$ cat config.mk
export PLATFORM = ihp-sg13g2
export DESIGN_NAME = uart_frame_rx_module
export DESIGN_NICKNAME = d
export VERILOG_FILES = /design/src/rtl/uart_frame_rx_module.sv
export SDC_FILE = /design/constraint.sdc
export NUM_CORES = 1
export LEC_CHECK = 0
export ABC_AREA = 1
export BUFFER_PORTS_ARGS = -buffer_cell sg13g2_buf_2
export CAP_MARGIN = 25
export CORE_MARGIN = 24
export CORE_UTILIZATION = 56
export CTS_CLUSTER_DIAMETER = 150
export DETAILED_ROUTE_END_ITERATION = 7
export PLACE_DENSITY = 0.78
export SLEW_MARGIN = 30
export SYNTH_ARGS = -nofsm -noshare
export SYNTH_HDL_FRONTEND = slang
export SYNTH_SLANG_ARGS = --single-unit
$ cat constraint.sdc
create_clock -name CLK -period 3.16 [get_ports CLK]
set_input_delay 0.316 -clock CLK [delete_from_list [all_inputs] [get_ports CLK]]
set_output_delay 0.316 -clock CLK [all_outputs]
set_load 0.03 [all_outputs]
$ cat src/rtl/uart_frame_rx_module.sv
// Oversampling UART receiver that assembles BYTES_PER_FRAME characters into one
// frame word. It checks optional parity and the stop bit, tracks bus idle, aborts
// frames on inter-byte timeout and flags collisions against the local transmitter.
module uart_frame_rx_module #(
  parameter int unsigned CLKS_PER_BIT    = 434,
  parameter int unsigned DATA_BITS       = 8,
  parameter int unsigned BYTES_PER_FRAME = 4,
  parameter int unsigned PARITY_EN       = 0,
  parameter int unsigned PARITY_ODD      = 0,
  parameter int unsigned IDLE_BITS       = 11
) (
  input  logic                                 CLK,
  input  logic                                 RST,
  input  logic                                 Rx_Pin_In,
  input  logic                                 Rx_En_Sig,
  input  logic                                 Tx_Active,
  input  logic                                 Tx_Pin_Loopback,
  output logic [DATA_BITS*BYTES_PER_FRAME-1:0] Rx_Data,
  output logic                                 Rx_Done_Sig,
  output logic                                 Rx_Err_Sig,
  output logic                                 Tx_Cancel,
  output logic                                 Start_Rx,
  output logic                                 Bus_Idle
);

  localparam int unsigned FRAME_W     = DATA_BITS * BYTES_PER_FRAME;
  localparam int unsigned CNT_W       = $clog2(CLKS_PER_BIT);
  localparam int unsigned IDLE_CYCLES = IDLE_BITS * CLKS_PER_BIT;
  localparam int unsigned IDLE_W      = $clog2(IDLE_CYCLES + 1);

  localparam logic [CNT_W-1:0]  SAMPLE_A   = CNT_W'(CLKS_PER_BIT / 2 - 1);
  localparam logic [CNT_W-1:0]  SAMPLE_B   = CNT_W'(CLKS_PER_BIT / 2);
  localparam logic [CNT_W-1:0]  SAMPLE_C   = CNT_W'(CLKS_PER_BIT / 2 + 1);
  localparam logic [CNT_W-1:0]  CNT_LAST   = CNT_W'(CLKS_PER_BIT - 1);
  localparam logic [IDLE_W-1:0] IDLE_LIMIT = IDLE_W'(IDLE_CYCLES);
  localparam logic [3:0]        LAST_BIT   = 4'(DATA_BITS - 1);
  localparam logic [3:0]        LAST_K     = 4'(BYTES_PER_FRAME - 1);
  localparam logic              ODD_PAR    = (PARITY_ODD != 0);
  localparam logic              HAS_PAR    = (PARITY_EN != 0);

  typedef enum logic [2:0] {
    StIdle, StStart, StData, StParity, StStop, StGap, StBreak
  } state_e;

  state_e               state_q, state_d;
  logic                 rx_meta_q, rx_sync_q, rx_prev_q;
  logic [CNT_W-1:0]     cnt_q, cnt_d;
  logic                 s0_q, s0_d, s1_q, s1_d;
  logic [3:0]           bit_idx_q, bit_idx_d;
  logic [3:0]           k_q, k_d;
  logic [DATA_BITS-1:0] shift_q, shift_d;
  logic                 par_err_q, par_err_d;
  logic [IDLE_W-1:0]    gap_q, gap_d;
  logic [IDLE_W-1:0]    idle_cnt_q, idle_cnt_d;
  logic                 bus_idle_q, bus_idle_d;
  logic [FRAME_W-1:0]   frame_q, frame_d, frame_ins;
  logic [FRAME_W-1:0]   rx_data_q, rx_data_d;
  logic                 done_q, done_d, err_q, err_d;
  logic                 cancel_q, cancel_d, start_q, start_d;

  logic fall, maj, decide, bit_state, exp_par;

  assign fall      = rx_prev_q & ~rx_sync_q;
  assign maj       = (s0_q & s1_q) | (s0_q & rx_sync_q) | (s1_q & rx_sync_q);
  assign decide    = (cnt_q == SAMPLE_C);
  assign bit_state = (state_q == StStart) || (state_q == StData) ||
                     (state_q == StParity) || (state_q == StStop);
  assign exp_par   = (^shift_q) ^ ODD_PAR;

  // Current frame buffer with the just-completed character dropped into slot k.
  always_comb begin
    frame_ins = frame_q;
    for (int i = 0; i < int'(BYTES_PER_FRAME); i++) begin
      if (k_q == 4'(i)) frame_ins[i*DATA_BITS +: DATA_BITS] = shift_q;
    end
  end

  // Bus idle counter: saturating count of synchronised high cycles.
  always_comb begin
    if (!rx_sync_q) begin
      idle_cnt_d = '0;
    end else if (idle_cnt_q == IDLE_LIMIT) begin
      idle_cnt_d = idle_cnt_q;
    end else begin
      idle_cnt_d = idle_cnt_q + 1'b1;
    end
    bus_idle_d = rx_sync_q && (idle_cnt_d == IDLE_LIMIT);
  end

  // Receive FSM next-state, bit sampling and pulse generation.
  always_comb begin
    state_d   = state_q;
    cnt_d     = cnt_q;
    s0_d      = s0_q;
    s1_d      = s1_q;
    bit_idx_d = bit_idx_q;
    k_d       = k_q;
    shift_d   = shift_q;
    par_err_d = par_err_q;
    gap_d     = gap_q;
    frame_d   = frame_q;
    rx_data_d = rx_data_q;
    done_d    = 1'b0;
    err_d     = 1'b0;
    cancel_d  = 1'b0;
    start_d   = 1'b0;

    if (bit_state) begin
      cnt_d = (cnt_q == CNT_LAST) ? '0 : cnt_q + 1'b1;
      if (cnt_q == SAMPLE_A) s0_d = rx_sync_q;
      if (cnt_q == SAMPLE_B) s1_d = rx_sync_q;
      // Reception is unaffected by a collision; the transmitter just gets told.
      if (decide && Tx_Active && (maj != Tx_Pin_Loopback)) cancel_d = 1'b1;
    end

    case (state_q)
      StIdle: begin
        cnt_d = '0;
        if (Rx_En_Sig && fall) state_d = StStart;
      end
      StStart: begin
        if (decide) begin
          if (maj) begin
            state_d = (k_q == '0) ? StIdle : StGap;
            gap_d   = '0;
          end else begin
            state_d   = StData;
            bit_idx_d = '0;
            par_err_d = 1'b0;
            start_d   = (k_q == '0);
          end
        end
      end
      StData: begin
        if (decide) begin
          shift_d = {maj, shift_q[DATA_BITS-1:1]};
          if (bit_idx_q == LAST_BIT) begin
            state_d = HAS_PAR ? StParity : StStop;
          end else begin
            bit_idx_d = bit_idx_q + 1'b1;
          end
        end
      end
      StParity: begin
        if (decide) begin
          par_err_d = (maj != exp_par);
          state_d   = StStop;
        end
      end
      StStop: begin
        if (decide) begin
          if (!maj) begin
            err_d   = 1'b1;
            k_d     = '0;
            state_d = StBreak;
          end else if (par_err_q) begin
            err_d   = 1'b1;
            k_d     = '0;
            state_d = StIdle;
          end else begin
            frame_d = frame_ins;
            if (k_q == LAST_K) begin
              rx_data_d = frame_ins;
              done_d    = 1'b1;
              k_d       = '0;
              state_d   = StIdle;
            end else begin
              k_d     = k_q + 1'b1;
              gap_d   = '0;
              state_d = StGap;
            end
          end
        end
      end
      StGap: begin
        if (fall) begin
          state_d = StStart;
          cnt_d   = '0;
        end else if (gap_q == IDLE_LIMIT - 1'b1) begin
          err_d   = 1'b1;
          k_d     = '0;
          state_d = StIdle;
        end else begin
          gap_d = rx_sync_q ? gap_q + 1'b1 : '0;
        end
      end
      StBreak: begin
        if (rx_sync_q) state_d = StIdle;
      end
      default: state_d = StIdle;
    endcase

    // Disabling mid-frame silently abandons whatever was in flight.
    if (!Rx_En_Sig && (state_q != StIdle)) begin
      state_d   = StIdle;
      cnt_d     = '0;
      k_d       = '0;
      frame_d   = frame_q;
      rx_data_d = rx_data_q;
      done_d    = 1'b0;
      err_d     = 1'b0;
      cancel_d  = 1'b0;
      start_d   = 1'b0;
    end
  end

  // Synchroniser, FSM state and output registers.
  always_ff @(posedge CLK or posedge RST) begin
    if (RST) begin
      rx_meta_q  <= 1'b1;
      rx_sync_q  <= 1'b1;
      rx_prev_q  <= 1'b1;
      state_q    <= StIdle;
      cnt_q      <= '0;
      s0_q       <= 1'b0;
      s1_q       <= 1'b0;
      bit_idx_q  <= '0;
      k_q        <= '0;
      shift_q    <= '0;
      par_err_q  <= 1'b0;
      gap_q      <= '0;
      idle_cnt_q <= '0;
      bus_idle_q <= 1'b0;
      frame_q    <= '0;
      rx_data_q  <= '0;
      done_q     <= 1'b0;
      err_q      <= 1'b0;
      cancel_q   <= 1'b0;
      start_q    <= 1'b0;
    end else begin
      rx_meta_q  <= Rx_Pin_In;
      rx_sync_q  <= rx_meta_q;
      rx_prev_q  <= rx_sync_q;
      state_q    <= state_d;
      cnt_q      <= cnt_d;
      s0_q       <= s0_d;
      s1_q       <= s1_d;
      bit_idx_q  <= bit_idx_d;
      k_q        <= k_d;
      shift_q    <= shift_d;
      par_err_q  <= par_err_d;
      gap_q      <= gap_d;
      idle_cnt_q <= idle_cnt_d;
      bus_idle_q <= bus_idle_d;
      frame_q    <= frame_d;
      rx_data_q  <= rx_data_d;
      done_q     <= done_d;
      err_q      <= err_d;
      cancel_q   <= cancel_d;
      start_q    <= start_d;
    end
  end

  assign Rx_Data     = rx_data_q;
  assign Rx_Done_Sig = done_q;
  assign Rx_Err_Sig  = err_q;
  assign Tx_Cancel   = cancel_q;
  assign Start_Rx    = start_q;
  assign Bus_Idle    = bus_idle_q;

endmodule

; Word level (Yosys, flattened, before mapping)
; Cells that the tools add are included.
[totals]
output_inout_bits = 37
memories = 0
reg_bits = 129
ramBits = 0
elab_cells = 176
latchBits = 0
rom_bits = 0
[classes]
bitwise = 9
n_reduce_logical = 27
mul = 0
eq_ne = 41
addsub = 5
order_cmp = 0
mux = 74
n_shift = 0
div = 0
[ops]
columns = cell, count
row1 = two-way mux 13 bit, 11
row2 = two-way mux 3 bit, 15
row3 = two-way mux 4 bit, 11
row4 = "== test 13 bit, second input constant", 3
row5 = one-hot mux 13 bit (3 select lines), 1
row6 = two-way mux 9 bit, 4
row7 = two-way mux 8 bit, 4
row8 = "== test 9 x 8 -> 1 bit, second input constant", 3
row9 = "adder 13 x 1 -> 13 bit, second input constant", 2
row10 = "inequality test 2 bit, second input constant", 12
row11 = two-way mux 1 bit, 22
row12 = one-hot mux 3 bit (7 select lines), 1
row13 = one-hot mux 9 bit (2 select lines), 1
row14 = one-hot mux 4 bit (2 select lines), 2
row15 = "inequality test 3 x 2 -> 1 bit, second input constant", 4
row16 = "inequality test 3 bit, second input constant", 4
row17 = AND reduction 5 bit, 2
row18 = "adder 9 x 1 -> 9 bit, second input constant", 1
row19 = "== test 3 bit, second input constant", 3
row20 = "== test 9 bit, second input constant", 1
row21 = AND reduction 9 bit, 1
row22 = nonzero test 3 bit, 3
row23 = "adder 4 x 1 -> 4 bit, second input constant", 2
row24 = "== test 4 x 2 -> 1 bit, second input constant", 2
row25 = 22 further kinds, 41

; Logic depth before layout (Yosys ltp)
; Gate-level depths: netlist (run 1).
[depth]
ltp_word = 8
mapped_depth = 15

; Least setup slack after synthesis (run 1)
; OpenSTA, ideal clock, no wires.
[synth_timing]
path_type = register -> register
from = register cnt_q[6]
to = register rx_data_q[10] (netlist: Rx_Data[10])
period_less_slack_ns = 1.293
t_required_ns = 3.038
slack_ns = 1.867
arrival_ns = 1.171
path_stages_with_launch = 13
cell_sequence = dfrbpq_1 -> inv_2 -> nor3_1 -> nand2_1 -> nor2_2 -> nand2_2 -> nor2_2 -> nand2_1 -> buf_4 -> nor2_2 -> buf_8 -> buf_8 -> mux2_1
[synth_between]
elab_chain_len = 2
[synth_lines]
columns = element, line_no
row1 = "start, declared", 47  ; logic [CNT_W-1:0] cnt_q, cnt_d;
row2 = "start signal, assigned", 235  ; cnt_q <= cnt_d;
row3 = == test 9 x 8 -> 1 bit, 65  ; assign decide = (cnt_q == SAMPLE_C);
row4 = AND reduction 6 bit (no source line), --
row5 = "end signal, assigned", 246  ; rx_data_q <= rx_data_d;
row6 = "end, declared", 57  ; logic [FRAME_W-1:0] rx_data_q, rx_data_d;
; No other way between the ends.
; A chain may end at the register's enable or synchronous reset.

; Worst setup path in the final report (run 1)
[layout_timing]
from = register cnt_q[7]
to = register rx_data_q[4] (netlist: Rx_Data[4])
; The elaborated chain is that of the path after synthesis.

==> reports/summary.md, run 1 <==
- outcome: finished with violations
- violated checks: fanout limit
- maximum number of pins on one net before global-route repair: 17
- register area: 5930 sq um
- Max-Slew Margin vs Limit: 0.853
- most common library cell in the layout ignoring fill and taps: sg13g2_dfrbpq_1
- top library cells by usage in the layout, fill and taps aside: 121 x sg13g2_dfrbpq_1, 106 x sg13g2_nand2_1, 84 x sg13g2_inv_1
- Num CTS Buffers: 49
- via density per instance: 6.10
- total negative slack for setup checks: 0 ps
- Largest stage delay, worst path: 250 ps
- Netlist cell types: 29
- first-pass GRT wire length: 28100 um
- sequential area share after synthesis: 0.557
- clk slew on worst S/H paths: 40 ps
- GRT overflow: 0
- count of input and output buffers: 42
- Post-layout nets: 742
- path type of the worst setup path: reg -> reg
- I/O Pins: 43
- highest achievable clock rate: 509 MHz
- final setup violation count: 0
- nature of the critical path startpoint: flip-flop
- number of max-fanout violations in the final report: 1
- final number of hold-violating endpoints: 0
- arrival time at the worst endpoint: 2270 ps
- largest fanout on the critical path: 8
- crit-path leading delay family: simple AND/OR/NAND/NOR gates
- count of buffering cells on the critical path with inverters included: 2
- Core Footprint: 18200 sq um
- period utilisation layout: 0.622
- TritonCTS clock tree: built
- slowest stage cell, crit path: sg13g2_buf_1
- final worst path period need: 1970 ps
- final number of max-transition violations: 0
- ratio of total power to cell area: 310 nW/um^2
- area of the mapped netlist: 10600 sq um
- number of antenna repair diodes: 0
- Detailed Route WL: 16900 um
- clock skew after layout: 9.70 ps
- Peak supply drop: 3.26 mV
- Filler cells: 886
- horizontal die dimension: 186 um
- clock tree root driver cell: sg13g2_buf_4
- share of layout cells above drive strength 1: 0.148
- Area Overhead vs Synth: 11.8%
- multi-input gate area in the final layout: 3970 sq um
- average cell area after synthesis: 16.9 sq um
- total iterations of the first detailed-routing run: 4
- CTS H-tree depth: 5
- well-tap cell count: 0
- sum of Metal3 wire segment lengths after detailed routing: 7620 um
- final worst-path setup slack: 1190 ps
- Post-Syn Nets: 635
- detailed-route DRC error count: 0
- routed length on Metal4: 447 um
- post-detailed-route wirelength per cell: 22.8 um
- ordered cell list for the critical path: nand2_1 -> nor2_1 -> nand2_1 -> nor2_2 -> nand2_2 -> nor2_2 -> nand2_1 -> nor2_2 -> buf_1 -> buf_1 -> mux2_1
- transition time of the tightest slew-check pin: 368 ps
- effective utilization at floorplan: 0.584
- RSZ-0062 raised after global routing: no
- static leakage power: 460 nW
- cells after synthesis: 629
- number of register bits inferred by synthesis: 121
- number of DRC markers after the initial detailed-route iteration: 257
- vias in the first global route: 4771
- DRT Metal2 WL: 8820 um
- number of warnings issued by yosys: 1
- worst-skew pair later-pin latency: 430 ps
- worst hold-check path type: in -> reg
- DRT antenna net count: 0
- total vias in the final route: 4523
- Die Area: 34500 sq um
- site row count: 35
- max-cap violation count: 0
- gp weighted congestion: 0.479
- DPL Wire Length: 12400 um
- data required time at the worst endpoint: 3460 ps
- gr usage total: 0.0690
- crit path capture type: flip-flop
- number of antenna violations at the first check in global routing: 0
- Die Ht: 186 um
- Longest Clk Path Bufs: 3
- total clock sinks: 121
- Post-Place Worst Slack: 1200 ps
## Yosys cell counts
library cell	n	share of area
sg13g2_nand4_1	8	0.0082
sg13g2_o21ai_1	65	0.055
sg13g2_or2_1	3	0.0026
sg13g2_nand3b_1	3	0.0036
sg13g2_buf_4	5	0.0068
sg13g2_nor4_1	3	0.0031
sg13g2_nand2_1	106	0.072
sg13g2_inv_4	1	0.0010
sg13g2_nand3_1	30	0.026
sg13g2_a22oi_1	2	0.0020
sg13g2_nor2b_1	7	0.0060
sg13g2_buf_2	5	0.0043
sg13g2_nor2_2	6	0.0061
sg13g2_inv_1	77	0.039
sg13g2_xnor2_1	8	0.011
sg13g2_mux2_1	48	0.082
sg13g2_inv_2	2	0.0014
sg13g2_and3_1	1	0.0012
sg13g2_nand2b_1	2	0.0017
sg13g2_buf_8	5	0.011
sg13g2_nor2_1	49	0.033
sg13g2_xor2_1	2	0.0027
sg13g2_nand2_2	5	0.0051
sg13g2_dfrbpq_1	121	0.56
sg13g2_and2_1	1	0.00085
sg13g2_nor3_1	20	0.017
sg13g2_a21oi_1	30	0.026
sg13g2_buf_1	9	0.0061
sg13g2_nor3_2	5	0.0077
## worst reg2reg max path, stage delays in order, from the launching register on
cell and delay [ps]:
sg13g2_dfrbpq_1 210, sg13g2_nand2_1 80, sg13g2_nor2_1 80, sg13g2_nand2_1 80
sg13g2_nor2_2 80, sg13g2_nand2_2 110, sg13g2_nor2_2 100, sg13g2_nand2_1 220
sg13g2_nor2_2 220, sg13g2_buf_1 200, sg13g2_buf_1 250, sg13g2_mux2_1 220
## flip-flops by register name, summed over array words and instances, names as in the netlist
register     cells
Rx_Data         32
frame_q         24
gap_q           13
idle_cnt_q      13
cnt_q            9
shift_q          8
bit_idx_q        4
k_q              4
state_q          3
Bus_Idle         1
Rx_Done_Sig      1
Rx_Err_Sig       1
Start_Rx         1
Tx_Cancel        1
par_err_q        1
rx_meta_q        1
rx_prev_q        1
rx_sync_q        1
s0_q             1
s1_q             1
## final timing paths
kind | end | startpoint | depth (start not counted) | slack (ps)
max in group asynchronous | bit_idx_q[0] | RST | 6 | 2000
min reg2reg | rx_sync_q | rx_meta_q | 0 | 190
max reg2reg | Rx_Data[4] | cnt_q[7] | 11 | 1190
max | Rx_Data[4] | cnt_q[7] | 11 | 1190
min in group asynchronous | frame_q[11] | RST | 2 | 190
min | Tx_Cancel | Tx_Active | 3 | 60
## layout make-up
cell class | instances | area share
clock buffer | 49 | 0.0720
clock inverter | 7 | 0.00320
inverter | 80 | 0.0374
multi-input combinational | 404 | 0.333
sequential | 121 | 0.498
timing repair buffer | 80 | 0.0560
## power by group
part / internal, mW / switching (mW)
Combinational: 0.0881 / 0.239
Sequential: 2.12 / 0.0373
Clock: 0.757 / 0.452
Total: 2.96 / 0.729
## stage by stage
stage | utilization | instances | area [sq um] | hold slack [ps] | power (mW)
CTS | 0.653 | 741 | 11900 | 39.3 | 3.70
global route | 0.653 | 741 | 11900 | 31.8 | 3.82
detailed placement | 0.603 | 684 | 11000 | 190 | 2.49
finish | 0.653 | 741 | 11900 | 58.2 | 3.69
global placement | 0.603 | 684 | 11000 | 193 | 2.49
floorplan | - | 629 | 10600 | 184 | 2.47
## cells by family (layout without fill, tap and decap cells)
logic type | after synthesis | in the layout | share of synthesized area
xor+xnor | 10 | 10 | 0.0136
buf+inv | 104 | 216 | 0.0701
compound gates | 97 | 97 | 0.0830
flops | 121 | 121 | 0.557
simple gates | 249 | 249 | 0.194
mux | 48 | 48 | 0.0818
## routing by layer
metal	vias up	share of wire	GRT usage
Metal1	2369	-	-
Metal5	-	0	0
Metal4	0	0.026	0.000655
Metal2	2056	0.52	0.169
Metal3	98	0.45	0.112
## what timing repair did
action / in CTS / in global routing
hold buffers: 1 / 0
setup buffers: 0 / 0
resized for setup: 0 / 0
hold endpoints to repair: 1 / 0
Power figures use the tool's default switching activity.
==> run 2: changes to the inputs <==
ABC_AREA = 0   (was 1)
PLACE_DENSITY = 0.77   (was 0.78)
clock period = 2 ns   (was 3.16 ns; I/O delays follow)
==> run 2 against run 1 <==
The flow still finishes with violations (fanout limit). Clock power grew to 2.7 times the previous value. Final cell count is 6.3% lower. Worst hold slack improved by 3.9 ps. Fmax up 15%. Critical endpoint is now frame_q[22]. Largest cell class unchanged. Highest routed layer unchanged.
==> reports/summary.md, run 2 <==
- overall power: 7.22 mW, +95%
- arrival time at the worst endpoint: 1960 ps, -310 ps
- switching pwr: 1.29 mW, +77%
- Max-Slew Margin vs Limit: 0.793, -0.0606
- nature of the critical path startpoint: flip-flop
- transition time of the tightest slew-check pin: 520 ps, +152 ps
- DRT Metal2 WL: 10500 um, +20%
- CTS H-tree depth: 5, unchanged
- total iterations of the first detailed-routing run: 4, unchanged
- sum of Metal3 wire segment lengths after detailed routing: 7760 um, +1.8%
- worst-skew pair later-pin latency: 370 ps, -60 ps
- total vias in the final route: 4578, +1.2%
- number of max-fanout violations in the final report: 1, unchanged
- most common library cell in the layout ignoring fill and taps: sg13g2_dfrbpq_1
- Compound-Gate Fraction of Synth Area: 0.0538, -0.0293
- period utilisation layout: 0.854, +0.232
- total clock sinks: 121, unchanged
- mux cell area share after synthesis: 0.142, +0.0603
- final std cell area, no fill: 13100 sq um, +9.9%
- DPL Wire Length: 13400 um, +7.3%
- combinational share of power: 0.071, -0.018
- horizontal die dimension: 192 um, +3.1%
- gr usage total: 0.0707, +0.00169
- via density per instance: 6.60, +8.1%
- crit path capture type: flip-flop
- highest achievable clock rate: 585 MHz, +15%
- number of register bits inferred by synthesis: 121, unchanged
- clk slew on worst S/H paths: 20 ps, -20 ps
- final number of hold-violating endpoints: 0, unchanged
- outcome: finished with violations
- routed length on Metal4: 725 um, +62%
- Post-synth top flop: sg13g2_dfrbpq_1
- Largest register FFs: 32, unchanged
- Netlist cell types: 39, +34%
- Die Area: 36700 sq um, +6.2%
- Peak supply drop: 4.20 mV, +29%
- gp weighted congestion: 0.503, +5.0%
- largest fanout on the critical path: 8, unchanged
- dominant combinational cell family by area after synthesis: simple AND/OR/NAND/NOR gates
- effective utilization at floorplan: 0.575, -0.00916
- vias in the first global route: 4713, -1.2%
- ratio of total power to cell area: 552 nW/um^2, +78%
- Num CTS Buffers: 49, unchanged
- Longest Clk Path Bufs: 3, unchanged
- hold bufs inserted after CTS: 2, +1
- cell-internal power: 5.93 mW, +100%
- TritonCTS clock tree: built
- cts repair resizes: 0, unchanged
- maximum number of pins on one net before global-route repair: 17, unchanged
- commonest cells in the synthesized netlist: 121 x sg13g2_dfrbpq_1, 64 x sg13g2_mux2_1, 50 x sg13g2_nor2_1
- simple-gate share of the synthesized area: 0.172, -0.0223
- Post-Place Worst Slack: 324 ps, -875 ps
- final number of max-transition violations: 0, unchanged
- Post-layout nets: 695, -6.3%
- DRT antenna net count: 0, unchanged
- data required time at the worst endpoint: 2250 ps, -1210 ps
- GRT overflow: 0, unchanged
- post-synth top area share: 0.514, -0.0432
- well-tap cell count: 0, unchanged
- Die Ht: 192 um, +3.1%
- most repeated cell in the gate-level netlist after synthesis: sg13g2_dfrbpq_1
- detailed-route DRC error count: 0, unchanged
- Core Footprint: 20100 sq um, +10%
- site row count: 37, +5.7%
- proportion of power drawn by the clock network: 0.458, +0.131
- static leakage power: 549 nW, +19%
- Detailed Route WL: 19000 um, +13%
- sequential fraction of design power: 0.470, -0.114
- number of DRC markers after the initial detailed-route iteration: 258, +0.39%
- path type of the worst setup path: reg -> reg
- violated checks: fanout limit
- uppermost routed layer: Metal4
- Synth area leader: sg13g2_dfrbpq_1
- Post-Syn Nets: 601, -5.4%
- switching share of power: 0.179, -0.0188
- post-detailed-route wirelength per cell: 27.4 um, +20%
- area of the mapped netlist: 11500 sq um, +8.4%
- clock skew after layout: 18.1 ps, +8.43 ps
- final worst-path setup slack: 292 ps, -903 ps
- average cell area after synthesis: 19.4 sq um, +15%
- count of input and output buffers: 42, unchanged
- clock tree root driver cell: sg13g2_buf_8
- postcts setup bufs: 0, unchanged
- I/O Pins: 43, unchanged
- final setup violation count: 0, unchanged
- share of the synthesized netlist area taken by xor and xnor gates: 0.0377, +0.0241
- cells after synthesis: 595, -5.4%
- number of warnings issued by yosys: 1, unchanged
- Area contributors post-synth: sg13g2_dfrbpq_1 51%, sg13g2_mux2_1 10%, sg13g2_mux2_2 4.2%, sg13g2_nor2_1 3.1%, sg13g2_o21ai_1 2.5%
- RSZ-0062 raised after global routing: no
- sequential area share after synthesis: 0.514, -0.0432
- first-pass GRT wire length: 30300 um, +7.9%
- number of antenna repair diodes: 0, unchanged
- top library cells by usage in the layout, fill and taps aside: 121 x sg13g2_dfrbpq_1, 64 x sg13g2_mux2_1, 50 x sg13g2_nor2_1, 50 x sg13g2_buf_1, 46 x sg13g2_buf_2
- share of layout cells above drive strength 1: 0.184, +0.0360
- Area Overhead vs Synth: 13.3%
- number of antenna violations at the first check in global routing: 0, unchanged
- final worst path period need: 1710 ps, -257 ps
- max-cap violation count: 0, unchanged
- Post-Place Cell Area: 11500 sq um, +4.6%
- total negative slack for setup checks: 0 ps, unchanged
- worst hold-check path type: in -> reg
run 2: changes by cell type after synthesis, sizes merged, moves of 13 or more:
cell and change:
mux2 +40, o21ai -33, buf +28, and2 +15, inv -60, nand2b +14
nand3 -13, a21oi -19, nand2 -77
run 2: cells by family (layout without fill, tap and decap cells):
family | count (synthesis) | in the layout
AND/OR/NAND/NOR | 219 | 219
flip-flops | 121 | 121
multiplexers | 88 | 88
buffers and inverters | 75 | 174
AO/OA/AOI/OAI | 62 | 62
XOR/XNOR | 30 | 30
run 2: per-layer routing:
layer   track usage  vias to the layer above
Metal4     0.000489                        0
Metal3        0.103                      126
Metal5            0                        -
Metal1            -                     2331
Metal2        0.189                     2121
run 2: critical path, stage by stage, from the launching register on:
cell and delay [ps]:
sg13g2_dfrbpq_1 200, sg13g2_nand3b_1 170, sg13g2_or4_1 330, sg13g2_nor2_2 120, sg13g2_nand2_1 90, sg13g2_nor2_1 420
sg13g2_mux2_1 270
run 2: power groups by stage:
stage	sequential, mW	combinational [mW]	clock (mW)
6_report	3.39	0.516	3.31
3_5_place_dp	3.42	0.499	0
5_1_grt	3.40	0.572	3.46
3_3_place_gp	3.41	0.482	0
4_1_cts	3.39	0.512	3.33
2_1_floorplan	3.39	0.463	0
run 2: path summary, 6_finish.rpt:
path | startpoint | to | slack, ps | cells past startpoint
setup / recovery | cnt_q[4] | frame_q[22] | 290 | 6
hold / removal | Tx_Pin_Loopback | Tx_Cancel | 60 | 3
setup reg to reg | cnt_q[4] | frame_q[22] | 290 | 6
hold reg to reg | rx_meta_q | rx_sync_q | 190 | 0
max in group asynchronous | RST | idle_cnt_q[12] | 1300 | 5
min in group asynchronous | RST | state_q[2] | 100 | 2
run 2: metrics by stage:
stage / hold slack (ps) / cells / utilization
final: 62.1 / 694 / 0.651
after CTS: 50.1 / 694 / 0.651
after global placement: 187 / 636 / 0.573
after floorplan: 184 / 595 / -
after global routing: 84.9 / 694 / 0.651
after detailed placement: 188 / 636 / 0.573
run 2: final cells by class:
type	instances	area, sq um
fill	874	7000
sequential	121	5930
inverter	20	111
clock buffer	49	1500
timing repair buffer	98	813
clock inverter	7	38.1
multi-input combinational	399	4680
==> run 3: changes to the inputs <==
REMOVE_ABC_BUFFERS = 1   (was unset)
==> run 3 against run 2 <==
Setup slack gained 56 ps. Clock power is essentially flat. The run still ends with fanout limit unresolved. Fmax grew 3.4%. Largest cell class unchanged. Highest routed layer is now Metal5.
==> reports/summary.md, run 3 (same netlist as run 2, synthesis figures left out) <==
- via density per instance: 6.54, -0.79%
- share of layout cells above drive strength 1: 0.182, -0.00288
- data required time at the worst endpoint: 2240 ps, about the same
- top library cells by usage in the layout, fill and taps aside: 121 x sg13g2_dfrbpq_1, 64 x sg13g2_mux2_1, 51 x sg13g2_buf_1
- final number of max-transition violations: 0, unchanged
- clock skew after layout: 14.3 ps, -3.83 ps
- post-detailed-route wirelength per cell: 26.9 um, -1.9%
- crit path capture type: flip-flop
- nature of the critical path startpoint: flip-flop
- number of DRC markers after the initial detailed-route iteration: 224, -13%
- site row count: 37, unchanged
- maximum number of pins on one net before global-route repair: 17, unchanged
- overall power: 7.20 mW, -0.32%
- final core utilization: 0.651, about the same
- Post-Place Cell Area: 11500 sq um, about the same
- count of buffering cells on the critical path with inverters included: 0, unchanged
- Num CTS Buffers: 49, unchanged
- Die Ht: 192 um, unchanged
- register area: 5930 sq um, unchanged
- gr usage total: 0.0703, -0.000429
- worst hold-check path type: in -> reg
- Largest register FFs: 32, unchanged
- final std cell area, no fill: 13100 sq um, about the same
- final number of hold-violating endpoints: 0, unchanged
- slowest stage cell, crit path: sg13g2_nor2_1
- total iterations of the first detailed-routing run: 4, unchanged
- first-pass GRT wire length: 30500 um, +0.52%
- detailed-route DRC error count: 0, unchanged
- Longest Clk Path Bufs: 3, unchanged
- well-tap cell count: 0, unchanged
- Post-layout nets: 695, unchanged
- Hold Crit Depth: 3, unchanged
- CTS H-tree depth: 5, unchanged
- Detailed Route WL: 18700 um, -1.9%
- largest fanout on the critical path: 8, unchanged
- uppermost routed layer: Metal5
- Die Area: 36700 sq um, unchanged
- RSZ-0062 raised after global routing: no
- Worst Reg-to-Reg Cells: 6, unchanged
- vias in the first global route: 4676, -0.79%
- multi-input gate area in the final layout: 4680 sq um, unchanged
- Max-Slew Margin vs Limit: 0.825, +0.0326
- Largest stage delay, worst path: 350 ps, -70 ps
- number of max-fanout violations in the final report: 1, unchanged
- Core Footprint: 20100 sq um, unchanged
- postcts setup bufs: 0, unchanged
- startpoint of the tightest hold check path: Tx_Pin_Loopback
- Peak supply drop: 5.22 mV, +24%
- hold bufs inserted after CTS: 1, -1
- outcome: finished with violations
- Area Overhead vs Synth: 13.3%, about the same
- final setup violation count: 0, unchanged
- number of antenna violations at the first check in global routing: 0, unchanged
- total negative slack for setup checks: 0 ps, unchanged
- flop-to-flop setup slack: 350 ps, +60 ps
- Filler cells: 904, +3.4%
- arrival time at the worst endpoint: 1900 ps, -60 ps
- horizontal die dimension: 192 um, unchanged
- max-cap violation count: 0, unchanged
- RR Endpoint: frame_q[20]
- cts repair resizes: 0, unchanged
- effective utilization at floorplan: 0.575, unchanged
- DPL Wire Length: 13300 um, -0.45%
- transition time of the tightest slew-check pin: 438 ps, -81.8 ps
- highest achievable clock rate: 605 MHz, +3.4%
- startpoint of the worst register-to-register path: cnt_q[7]
- count of input and output buffers: 42, unchanged
- clk slew on worst S/H paths: 20 ps, about the same
- path type of the worst setup path: reg -> reg
- gp weighted congestion: 0.525, +4.3%
- clock tree root driver cell: sg13g2_buf_8
- total vias in the final route: 4542, -0.79%
- violated checks: fanout limit
- TritonCTS clock tree: built
- most common library cell in the layout ignoring fill and taps: sg13g2_dfrbpq_1
- ratio of total power to cell area: 550 nW/um^2, -0.29%
- routed length on Metal4: 521 um, -28%
- crit-path leading delay family: simple AND/OR/NAND/NOR gates
- static leakage power: 543 nW, -1.1%
- final worst path period need: 1650 ps, -55.6 ps
- worst slack on hold paths: 61.5 ps, -0.619 ps
- DRT Metal2 WL: 10400 um, -1.3%
- GRT overflow: 0, unchanged
- sum of Metal3 wire segment lengths after detailed routing: 7720 um, -0.46%
- total clock sinks: 121, unchanged
- period utilisation layout: 0.826, -0.0278
- ordered cell list for the critical path: nand3b_1 -> or4_1 -> nor2_2 -> nand2_1 -> nor2_1 -> mux2_1
- I/O Pins: 43, unchanged
- hold-critical path endpoint: Tx_Cancel
- DRT antenna net count: 0, unchanged
- number of antenna repair diodes: 0, unchanged
- worst-skew pair later-pin latency: 370 ps, about the same
## run 3: worst max-delay path by stage
stage                         from          end  cells past startpoint
after floorplan                RST     Bus_Idle                      1
after global placement    cnt_q[7]  frame_q[20]                      6
after detailed placement  cnt_q[4]  frame_q[16]                      6
after CTS                 cnt_q[7]  frame_q[20]                      6
after global routing      cnt_q[7]  frame_q[17]                      6
final                     cnt_q[7]  frame_q[20]                      6
## run 3: layout make-up
type,instances,share of cell area
clock buffers,49,0.115
clock inverters,7,0.00292
inverters,20,0.00833
multi-input cells,399,0.358
flip-flops and latches,121,0.453
repair buffers,98,0.0620
## run 3: power breakdown
part / total (mW) / switching [mW] / internal [mW]
Sequential: 3.39 / 0.0412 / 3.35
Clock: 3.29 / 0.919 / 2.38
Combinational: 0.510 / 0.306 / 0.204
Total: 7.20 / 1.27 / 5.93
## run 3: layer usage
| layer | vias up | GRT usage |
|---|---|---|
| Metal5 | - | 0 |
| Metal4 | 2 | 0.00208 |
| Metal3 | 96 | 0.105 |
| Metal2 | 2111 | 0.183 |
| Metal1 | 2333 | - |
## run 3: stage by stage
step,std cells,setup slack (ps)
after floorplan,540,-480
after global placement,636,447
after detailed placement,636,350
after CTS,693,346
after global routing,694,151
final,694,347
## run 3: worst reg2reg max path, stage by stage, from the launching register on
cell	delay, ps
sg13g2_dfrbpq_1	200
sg13g2_nand3b_1	170
sg13g2_or4_1	330
sg13g2_nor2_2	120
sg13g2_nand2_1	100
sg13g2_nor2_1	350
sg13g2_mux2_1	250
